File: src/rtl/coord_addr_pkg.sv
// Shared frame geometry, coordinate/address types and tag-width helper
// for the coordinate-to-address arbiter.
package coord_addr_pkg;

    localparam int IMG_W = 640;
    localparam int IMG_H = 480;
    localparam int CW    = 13;
    localparam int AW    = 20;

    typedef logic [CW-1:0] coord_t;
    typedef logic [AW-1:0] addr_t;

    // A single requester still needs one tag bit on the output bus.
    function automatic int tag_width(input int n);
        return (n > 1) ? $clog2(n) : 1;
    endfunction

endpackage

File: src/rtl/rr_arbiter.sv
// Round-robin arbiter: combinational one-hot grant searched from a rotating
// pointer, pointer moves past the winner whenever a grant is issued.
module rr_arbiter
    import coord_addr_pkg::*;
#(
    parameter int NUM_REQ = 2,
    parameter int TW      = tag_width(NUM_REQ)
) (
    input  logic               clk,
    input  logic               rst_n,
    input  logic [NUM_REQ-1:0] req,
    input  logic               enable,
    output logic [NUM_REQ-1:0] gnt,
    output logic [TW-1:0]      idx
);

    logic [TW-1:0] ptr;
    logic [TW-1:0] cand;
    logic          hit;

    always_comb begin
        gnt  = '0;
        idx  = '0;
        hit  = 1'b0;
        cand = '0;
        for (int i = 0; i < NUM_REQ; i++) begin
            cand = TW'((int'(ptr) + i) % NUM_REQ);
            if (enable && !hit && req[cand]) begin
                hit       = 1'b1;
                gnt[cand] = 1'b1;
                idx       = cand;
            end
        end
    end

    // Without a grant the pointer holds, so an idle cycle never skips anyone.
    always_ff @(posedge clk or negedge rst_n) begin
        if (!rst_n) begin
            ptr <= '0;
        end else if (hit) begin
            ptr <= (int'(idx) == NUM_REQ - 1) ? '0 : idx + 1'b1;
        end
    end

endmodule

File: src/rtl/coord_addr_arbiter.sv
// Shares one two-stage Y*IMG_W+X address pipeline between NUM_REQ requesters.
// Define COORD_CLIP_EN to clamp out-of-frame coordinates to the frame edge.
module coord_addr_arbiter #(
    parameter int NUM_REQ = 2,
    parameter int IMG_W   = coord_addr_pkg::IMG_W,
    parameter int IMG_H   = coord_addr_pkg::IMG_H,
    parameter int CW      = coord_addr_pkg::CW,
    parameter int AW      = coord_addr_pkg::AW,
    parameter int TW      = coord_addr_pkg::tag_width(NUM_REQ)
) (
    input  logic                  iCLK,
    input  logic                  iRST_N,
    input  logic [NUM_REQ-1:0]    iReq,
    input  logic [NUM_REQ*CW-1:0] iX,
    input  logic [NUM_REQ*CW-1:0] iY,
    output logic [NUM_REQ-1:0]    oGnt,
    output logic                  oValid,
    input  logic                  iReady,
    output logic [AW-1:0]         oAddr,
    output logic [TW-1:0]         oTag,
    output logic                  oErr,
    output logic                  oBusy
);

    import coord_addr_pkg::*;

    localparam logic [CW-1:0] X_LIM = CW'(IMG_W);
    localparam logic [CW-1:0] Y_LIM = CW'(IMG_H);

    logic               s1_valid;
    logic [AW-1:0]      s1_prod;
    logic [CW-1:0]      s1_x;
    logic [TW-1:0]      s1_tag;
    logic               s1_err;
    logic               s2_valid;

    logic               advance;
    logic               s2_load;
    logic               any_gnt;
    logic [NUM_REQ-1:0] gnt;
    logic [TW-1:0]      gnt_idx;
    logic [CW-1:0]      sel_x;
    logic [CW-1:0]      sel_y;
    logic [CW-1:0]      use_x;
    logic [CW-1:0]      use_y;
    logic               sel_err;

    // S2 frees up on a transfer; S1 may accept whenever it is empty or drains.
    assign s2_load = !s2_valid || iReady;
    assign advance = !s1_valid || s2_load;

    rr_arbiter #(
        .NUM_REQ (NUM_REQ),
        .TW      (TW)
    ) u_arb (
        .clk    (iCLK),
        .rst_n  (iRST_N),
        .req    (iReq),
        .enable (advance && iRST_N),
        .gnt    (gnt),
        .idx    (gnt_idx)
    );

    assign any_gnt = |gnt;
    assign oGnt    = gnt;

    always_comb begin
        sel_x   = iX[int'(gnt_idx)*CW +: CW];
        sel_y   = iY[int'(gnt_idx)*CW +: CW];
        sel_err = (sel_x >= X_LIM) || (sel_y >= Y_LIM);
`ifdef COORD_CLIP_EN
        use_x   = (sel_x >= X_LIM) ? X_LIM - 1'b1 : sel_x;
        use_y   = (sel_y >= Y_LIM) ? Y_LIM - 1'b1 : sel_y;
`else
        use_x   = sel_x;
        use_y   = sel_y;
`endif
    end

    // Multiply in S1, add in S2, keeping each stage to one arithmetic step.
    always_ff @(posedge iCLK or negedge iRST_N) begin
        if (!iRST_N) begin
            s1_valid <= 1'b0;
            s1_prod  <= '0;
            s1_x     <= '0;
            s1_tag   <= '0;
            s1_err   <= 1'b0;
        end else if (advance) begin
            s1_valid <= any_gnt;
            if (any_gnt) begin
                s1_prod <= AW'(use_y) * AW'(IMG_W);
                s1_x    <= use_x;
                s1_tag  <= gnt_idx;
                s1_err  <= sel_err;
            end
        end
    end

    always_ff @(posedge iCLK or negedge iRST_N) begin
        if (!iRST_N) begin
            s2_valid <= 1'b0;
            oAddr    <= '0;
            oTag     <= '0;
            oErr     <= 1'b0;
        end else if (s2_load) begin
            s2_valid <= s1_valid;
            if (s1_valid) begin
                oAddr <= s1_prod + AW'(s1_x);
                oTag  <= s1_tag;
                oErr  <= s1_err;
            end
        end
    end

    assign oValid = s2_valid;
    assign oBusy  = s1_valid || s2_valid;

endmodule

File: config.mk
export PLATFORM = asap7
export DESIGN_NAME = coord_addr_arbiter
export DESIGN_NICKNAME = d
export VERILOG_FILES = /design/src/rtl/coord_addr_pkg.sv /design/src/rtl/rr_arbiter.sv /design/src/rtl/coord_addr_arbiter.sv
export SDC_FILE = /design/constraint.sdc
export NUM_CORES = 1
export LEC_CHECK = 0
export BUFFER_PORTS_ARGS = -buffer_cell BUFx2_ASAP7_75t_R
export CAP_MARGIN = 20
export CORE_ASPECT_RATIO = 0.5
export CORE_MARGIN = 1
export CORE_UTILIZATION = 40
export CORNER = TC
export DETAILED_ROUTE_END_ITERATION = 10
export REMOVE_ABC_BUFFERS = 1
export SLEW_MARGIN = 20
export SYNTH_ARGS = -nofsm -noshare
export SYNTH_HDL_FRONTEND = slang
export SYNTH_HIERARCHICAL = 1
export SYNTH_MINIMUM_KEEP_SIZE = 0
export SYNTH_SLANG_ARGS = --single-unit
File: constraint.sdc
# times in ps, capacitances in fF
create_clock -name iCLK -period 650 [get_ports iCLK]
set_input_delay 130 -clock iCLK [delete_from_list [all_inputs] [get_ports iCLK]]
set_output_delay 130 -clock iCLK [all_outputs]
set_load 1 [all_outputs]
==> flow_summary.json, run 1 <==
{
  "path_clk_slew_ps": 31,
  "status": "finished, final reports clean",
  "fill_cells": 803,
  "start_util": 0.4171,
  "worst_pin_slew_ps": 181.5,
  "drt_first_pass_iters": 2,
  "overflow": 0,
  "initialDrtViolationCount": 90,
  "wire_per_inst_um": 1.857,
  "regArea_um2": 20.09,
  "cts_buffer_depth": 2,
  "worstPathCellList": "OR3x1, AND2x2, AND3x2, INVx4, BUFx3, AO21x1, AND2x2, XNOR2x1, OA211x2, OA211x2, OR4x1, OA211x2",
  "clock-sinks": 53,
  "dieHeight_um": 10.41,
  "drcViolationCount": 0,
  "drive_above_1_share": 0.4299,
  "ys_types": 37,
  "hold_class": "reg2reg",
  "ys_ff_latch": 53,
  "design_area_um2": 65.84,
  "p_per_area_mw_per_mm2": 7820,
  "finalCriticalPeriod_ps": 586.6,
  "yosys_warnings": 33,
  "postSynthAreaPerCell_um2": 0.1337,
  "max_stage_delay_ps": 84,
  "cts_hold_buf": 0,
  "clk_latency_ps": 61,
  "dpl_cell_area_um2": 64.78,
  "cts_tree": "built",
  "slew_viol_final": 0,
  "post-route-util": 0.4856,
  "gp_congestion": 0.5544,
  "setup_ws_ps": 63.42,
  "die_w_um": 18.82,
  "p_leak_uw": 0.04677,
  "total_power_uw": 514.9,
  "diodes": 0,
  "clock.fmax_ghz": 1.705,
  "final_common_cell": "BUFx2",
  "io_pins": 83,
  "cts_root_buffer": "BUFx4",
  "hold_violations": 0,
  "via_per_inst": 6.739,
  "grt_pass1_vias": 3660,
  "path_max_fanout": 24,
  "postCtsSetupBuffers": 0,
  "htree_levels": 2,
  "maxCapViolCount": 0,
  "grt_pass1_wl_mm": 1.790,
  "ant_nets": 0,
  "dr_wl_m3_um": 468,
  "startpoint_type": "flop",
  "critPathTopFamily": "simple AND/OR/NAND/NOR gates",
  "most-common-layout-cells": "BUFx2, DFFASRHQNx1, TIEHIx1, INVx1, NAND2x1",
  "ys_seq_area_frac": 0.3552,
  "post-route-period-util": 0.9024,
  "clock_skew_ps": 5.624,
  "setup_viol": 0,
  "multi_input_area_um2": 31.58,
  "row_count": 30,
  "grt_max_degree": 54,
  "post_cts_resized": 0,
  "grt_usage": 0.07058,
  "ir_drop_v": 0.002066,
  "place_ws_ps": 5.651,
  "cp.arrival_ps": 641,
  "cts_made_buffers": 5,
  "end_kind": "flop",
  "path_common_cell": "OA211x2",
  "postSynth.asyncResetShare": 1.000,
  "slowest_stage": "DFFASRHQNx1",
  "core_um2": 135.6,
  "grt_setup_unrepaired": "false",
  "setup_tns_ps": 0,
  "path_buf_inv": 2,
  "wl_m4_um": 75,
  "fin_nets": 608,
  "port-buffer-count": 82,
  "vias": 4104,
  "postSynthCellCount": 423,
  "synthesis.area_um2": 56.56,
  "area_delta_synth_final_pct": 16.42,
  "wl_mm": 1.131,
  "required_ps": 704,
  "wl_m2_um": 533,
  "slew_headroom": 0.4329,
  "synthFlopType": "DFFASRHQNx1",
  "dp_hpwl_um": 874.4,
  "critPathKind": "reg2reg",
  "die_area_um2": 195.8
}
==> registers in the layout, indices dropped and copies added, names as in the netlist <==
signal and count:
oAddr 20, s1_prod 13, s1_x 13, oErr 1, oTag 1, oValid 1, s1_err 1, s1_tag 1
s1_valid 1, u_arb/ptr 1
==> per-layer routing <==
| metal | up-vias | share of wire | global-route usage |
|---|---|---|---|
| M2 | 2265 | 0.47 | 0.1869 |
| M4 | 52 | 0.066 | 0.01966 |
| M1 | 1596 | - | - |
| M7 | - | 0 | 0 |
| M6 | 0 | 0 | 0 |
| M3 | 191 | 0.41 | 0.1170 |
| M5 | 0 | 0.048 | 0.02436 |
==> power by group <==
part	total, uW	internal (uW)	switching [uW]
sequential	190	157	33.3
combinational	264	146	118
clock	61.0	30.7	30.3
==> path summary, 6_finish.rpt <==
kind,startpoint,endpoint,slack [ps],cells after the start
setup / recovery,s1_valid$_DFFE_PN0P_,s1_prod[17]$_DFFE_PN0P_,63,12
hold / removal,s1_x[8]$_DFFE_PN0P_,s1_x[8]$_DFFE_PN0P_,58,1
setup reg to reg,s1_valid$_DFFE_PN0P_,s1_prod[17]$_DFFE_PN0P_,63,12
hold reg to reg,s1_x[8]$_DFFE_PN0P_,s1_x[8]$_DFFE_PN0P_,58,1
max in group asynchronous,iRST_N,s1_x[6]$_DFFE_PN0P_,495,2
min in group asynchronous,iRST_N,s1_prod[7]$_DFFE_PN0P_,104,2
==> synth_stat cells, drive strengths merged (3+ instances only) <==
library cell   n  area share
DFFASRHQN     53        0.36
INV           52       0.042
NAND2         41       0.063
AND2          36       0.060
OA21          34       0.061
AO21          32       0.050
BUF           23       0.043
OA211         22       0.045
AOI21         20       0.041
XNOR2         20       0.057
AND3          15       0.023
OR3           10       0.015
XOR2          10       0.028
MAJ            9       0.021
OAI21          9       0.019
NOR2           7       0.011
OR4            7       0.013
AND4           4      0.0072
OR2            4      0.0062
FA             3       0.011
==> worst reg2reg max path: cells and delay by family (launching register included) <==
kind,cells,stage delay (ps)
XOR/XNOR,1,26
buffers and inverters,2,96
AND/OR/NAND/NOR,5,199
AO/OA/AOI/OAI,4,174
flip-flops,1,84
==> cell type report <==
cell class	instances	share of cell area
multi-input cells	293	0.4796
flip-flops and latches	53	0.3051
repair buffers	90	0.1014
inverters	52	0.03587
tie cells	53	0.03521
well taps	60	0.02657
clock buffers	8	0.01616
==> cell families after synthesis <==
group | count (synthesis) | share of synthesized area
AO/OA/AOI/OAI | 125 | 0.2369
XOR/XNOR | 30 | 0.08585
adder cells (fa/ha/maj) | 12 | 0.03171
buffers and inverters | 75 | 0.08482
flip-flops | 53 | 0.3552
other | 2 | 0.001547
AND/OR/NAND/NOR | 126 | 0.2039
==> through the flow <==
step	hold slack, ps	cells
after global placement	58.27	601
after floorplan	56.03	451
after detailed placement	58.97	601
final	57.89	609
after CTS	57.58	609
after global routing	60.72	609
Note: power is estimated with default switching activity, not from simulation.
==> run 2: changes to the inputs <==
--- a/config.mk
+++ b/config.mk
@@ -5,7 +5,7 @@
 export SDC_FILE = /design/constraint.sdc
 export NUM_CORES = 1
 export LEC_CHECK = 0
-export BUFFER_PORTS_ARGS = -buffer_cell BUFx2_ASAP7_75t_R
+export BUFFER_PORTS_ARGS = -buffer_cell BUFx3_ASAP7_75t_R
 export CAP_MARGIN = 20
 export CORE_ASPECT_RATIO = 0.5
 export CORE_MARGIN = 1
==> run 2 against run 1 <==
Net effect:
- critical path type unchanged
- non-clock buffer count increased by 1
- die area stayed put
- final area up 1.5%
- fmax rose by 3.5%
- clock power fell by 19%
- via count is 0.37% lower
- clock skew shrank 1.7 ps
- largest cell class unchanged
- setup slack improved by 20 ps
- critical path depth increased by 2
- critical endpoint is now s1_prod[16]$_DFFE_PN0P_
- register-to-register slack improved by 20 ps
- sequential power about the same
==> flow_summary.json, run 2 (synthesized netlist as in run 1, its figures left out) <==
{
  "wl_mm": 1.108,
  "ant_nets": 0,
  "slew_viol_final": 0,
  "core_um2": 135.6,
  "cts_made_buffers": 5,
  "most-common-layout-cells": "BUFx3, DFFASRHQNx1, TIEHIx1, INVx1, NAND2x1",
  "maxCapViolCount": 0,
  "max_stage_delay_ps": 84,
  "post-route-period-util": 0.8719,
  "fin_nets": 609,
  "via_per_inst": 6.703,
  "area_delta_synth_final_pct": 18.17,
  "cts_root_buffer": "BUFx4",
  "largest_reg_flops": 20,
  "finalCriticalPeriod_ps": 566.7,
  "row_count": 30,
  "path_max_fanout": 16,
  "clk_latency_ps": 60,
  "dp_hpwl_um": 854.4,
  "regMostFlops": "oAddr",
  "grt_max_degree": 54,
  "end_kind": "flop",
  "p_per_area_mw_per_mm2": 7682,
  "drcViolationCount": 0,
  "hp-start": "s1_x[8]$_DFFE_PN0P_",
  "r2r-start": "s1_valid$_DFFE_PN0P_",
  "drive_above_1_share": 0.4309,
  "die_area_um2": 195.8,
  "diodes": 0,
  "clock.fmax_ghz": 1.764,
  "post_cts_resized": 0,
  "required_ps": 693,
  "grt_pass1_wl_mm": 1.781,
  "critPathKind": "reg2reg",
  "cts_buffer_depth": 2,
  "p_leak_uw": 0.04934,
  "cts_tree": "built",
  "wire_per_inst_um": 1.816,
  "setup_tns_ps": 0,
  "gp_congestion": 0.5446,
  "dieHeight_um": 10.41,
  "vias": 4089,
  "worstPathCellList": "OR3x1, AND2x2, AND3x2, INVx4, AO21x2, AND2x4, FAx1, INVx1, MAJx2, OA211x2, OA211x2, OR3x1, XOR2x2, OA21x2",
  "fill_cells": 754,
  "postCtsSetupBuffers": 0,
  "overflow": 0,
  "start_util": 0.4171,
  "die_w_um": 18.82,
  "path_clk_slew_ps": 30,
  "cp.arrival_ps": 610,
  "post-route-util": 0.4929,
  "critPathTopFamily": "simple AND/OR/NAND/NOR gates",
  "setup_viol": 0,
  "status": "finished, final reports clean",
  "io_pins": 83,
  "grt_setup_unrepaired": "false",
  "worst_pin_slew_ps": 170.7,
  "reg_top3": "oAddr x20, s1_prod x13, s1_x x13",
  "cts_hold_buf": 0,
  "grt_pass1_vias": 3742,
  "wl_m2_um": 487,
  "slew_headroom": 0.4665,
  "port-buffer-count": 82,
  "clock-sinks": 53,
  "slowest_stage": "DFFASRHQNx1",
  "final_common_cell": "BUFx3",
  "hold_violations": 0,
  "drt_first_pass_iters": 2,
  "grt_usage": 0.06931,
  "initialDrtViolationCount": 104,
  "clock_skew_ps": 3.893,
  "htree_levels": 2,
  "wl_m4_um": 90,
  "path_buf_inv": 2,
  "hold_class": "reg2reg",
  "ir_drop_v": 0.001749,
  "startpoint_type": "flop",
  "dr_wl_m3_um": 475,
  "crit_start": "s1_valid$_DFFE_PN0P_"
}
run 2: worst paths after layout:
kind | to | slack, ps | cells past startpoint
worst min-delay path | s1_x[8]$_DFFE_PN0P_ | 58 | 1
min in group asynchronous | oAddr[9]$_DFFE_PN0P_ | 106 | 2
max in group asynchronous | oAddr[5]$_DFFE_PN0P_ | 503 | 2
worst max register to register | s1_prod[16]$_DFFE_PN0P_ | 83 | 14
worst min register to register | s1_x[8]$_DFFE_PN0P_ | 58 | 1
worst max-delay path | s1_prod[16]$_DFFE_PN0P_ | 83 | 14
run 2: area by class of cell:
type	instances	area, um2	area share
Clock buffer	5	0.5103	0.007635
Clock inverter	3	0.2624	0.003927
Inverter	52	2.362	0.03534
Multi-Input combinational cell	293	31.58	0.4725
Sequential cell	53	20.09	0.3006
Tap cell	60	1.750	0.02618
Tie cell	53	2.318	0.03469
Timing Repair Buffer	91	7.961	0.1191
run 2: layer usage:
metal  part of all wire  GRT usage
M2                 0.44     0.1753
M3                 0.43     0.1209
M4                0.081    0.01868
M5                0.050    0.02629
M6                    0          0
M7                    0          0
run 2: power by group:
| group | internal (uW) | switching, uW |
|---|---|---|
| sequential | 156 | 33.0 |
| clock | 16.5 | 32.8 |
| combinational | 156 | 119 |
run 2: through the flow:
| step | setup slack [ps] | instance area [um2] | power [uW] | hold WS [ps] | cells |
|---|---|---|---|---|---|
| floorplan | 0.3872 | 56.35 | 403.2 | 56.03 | 451 |
| CTS | 80.77 | 66.83 | 516.6 | 57.63 | 610 |
| finish | 83.25 | 66.83 | 513.4 | 57.65 | 610 |
| global placement | 27.40 | 66.06 | 467.7 | 59.53 | 602 |
| detailed placement | 23.48 | 66.06 | 469.3 | 59.29 | 602 |
| global route | 62.76 | 66.83 | 534.2 | 58.89 | 610 |
run 2: worst reg2reg max path, stage by stage, from the launching register on:
cell	delay (ps)
DFFASRHQNx1	84
OR3x1	37
AND2x2	32
AND3x2	54
INVx4	38
AO21x2	40
AND2x4	23
FAx1	31
INVx1	18
MAJx2	31
OA211x2	33
OA211x2	36
OR3x1	38
XOR2x2	36
OA21x2	20
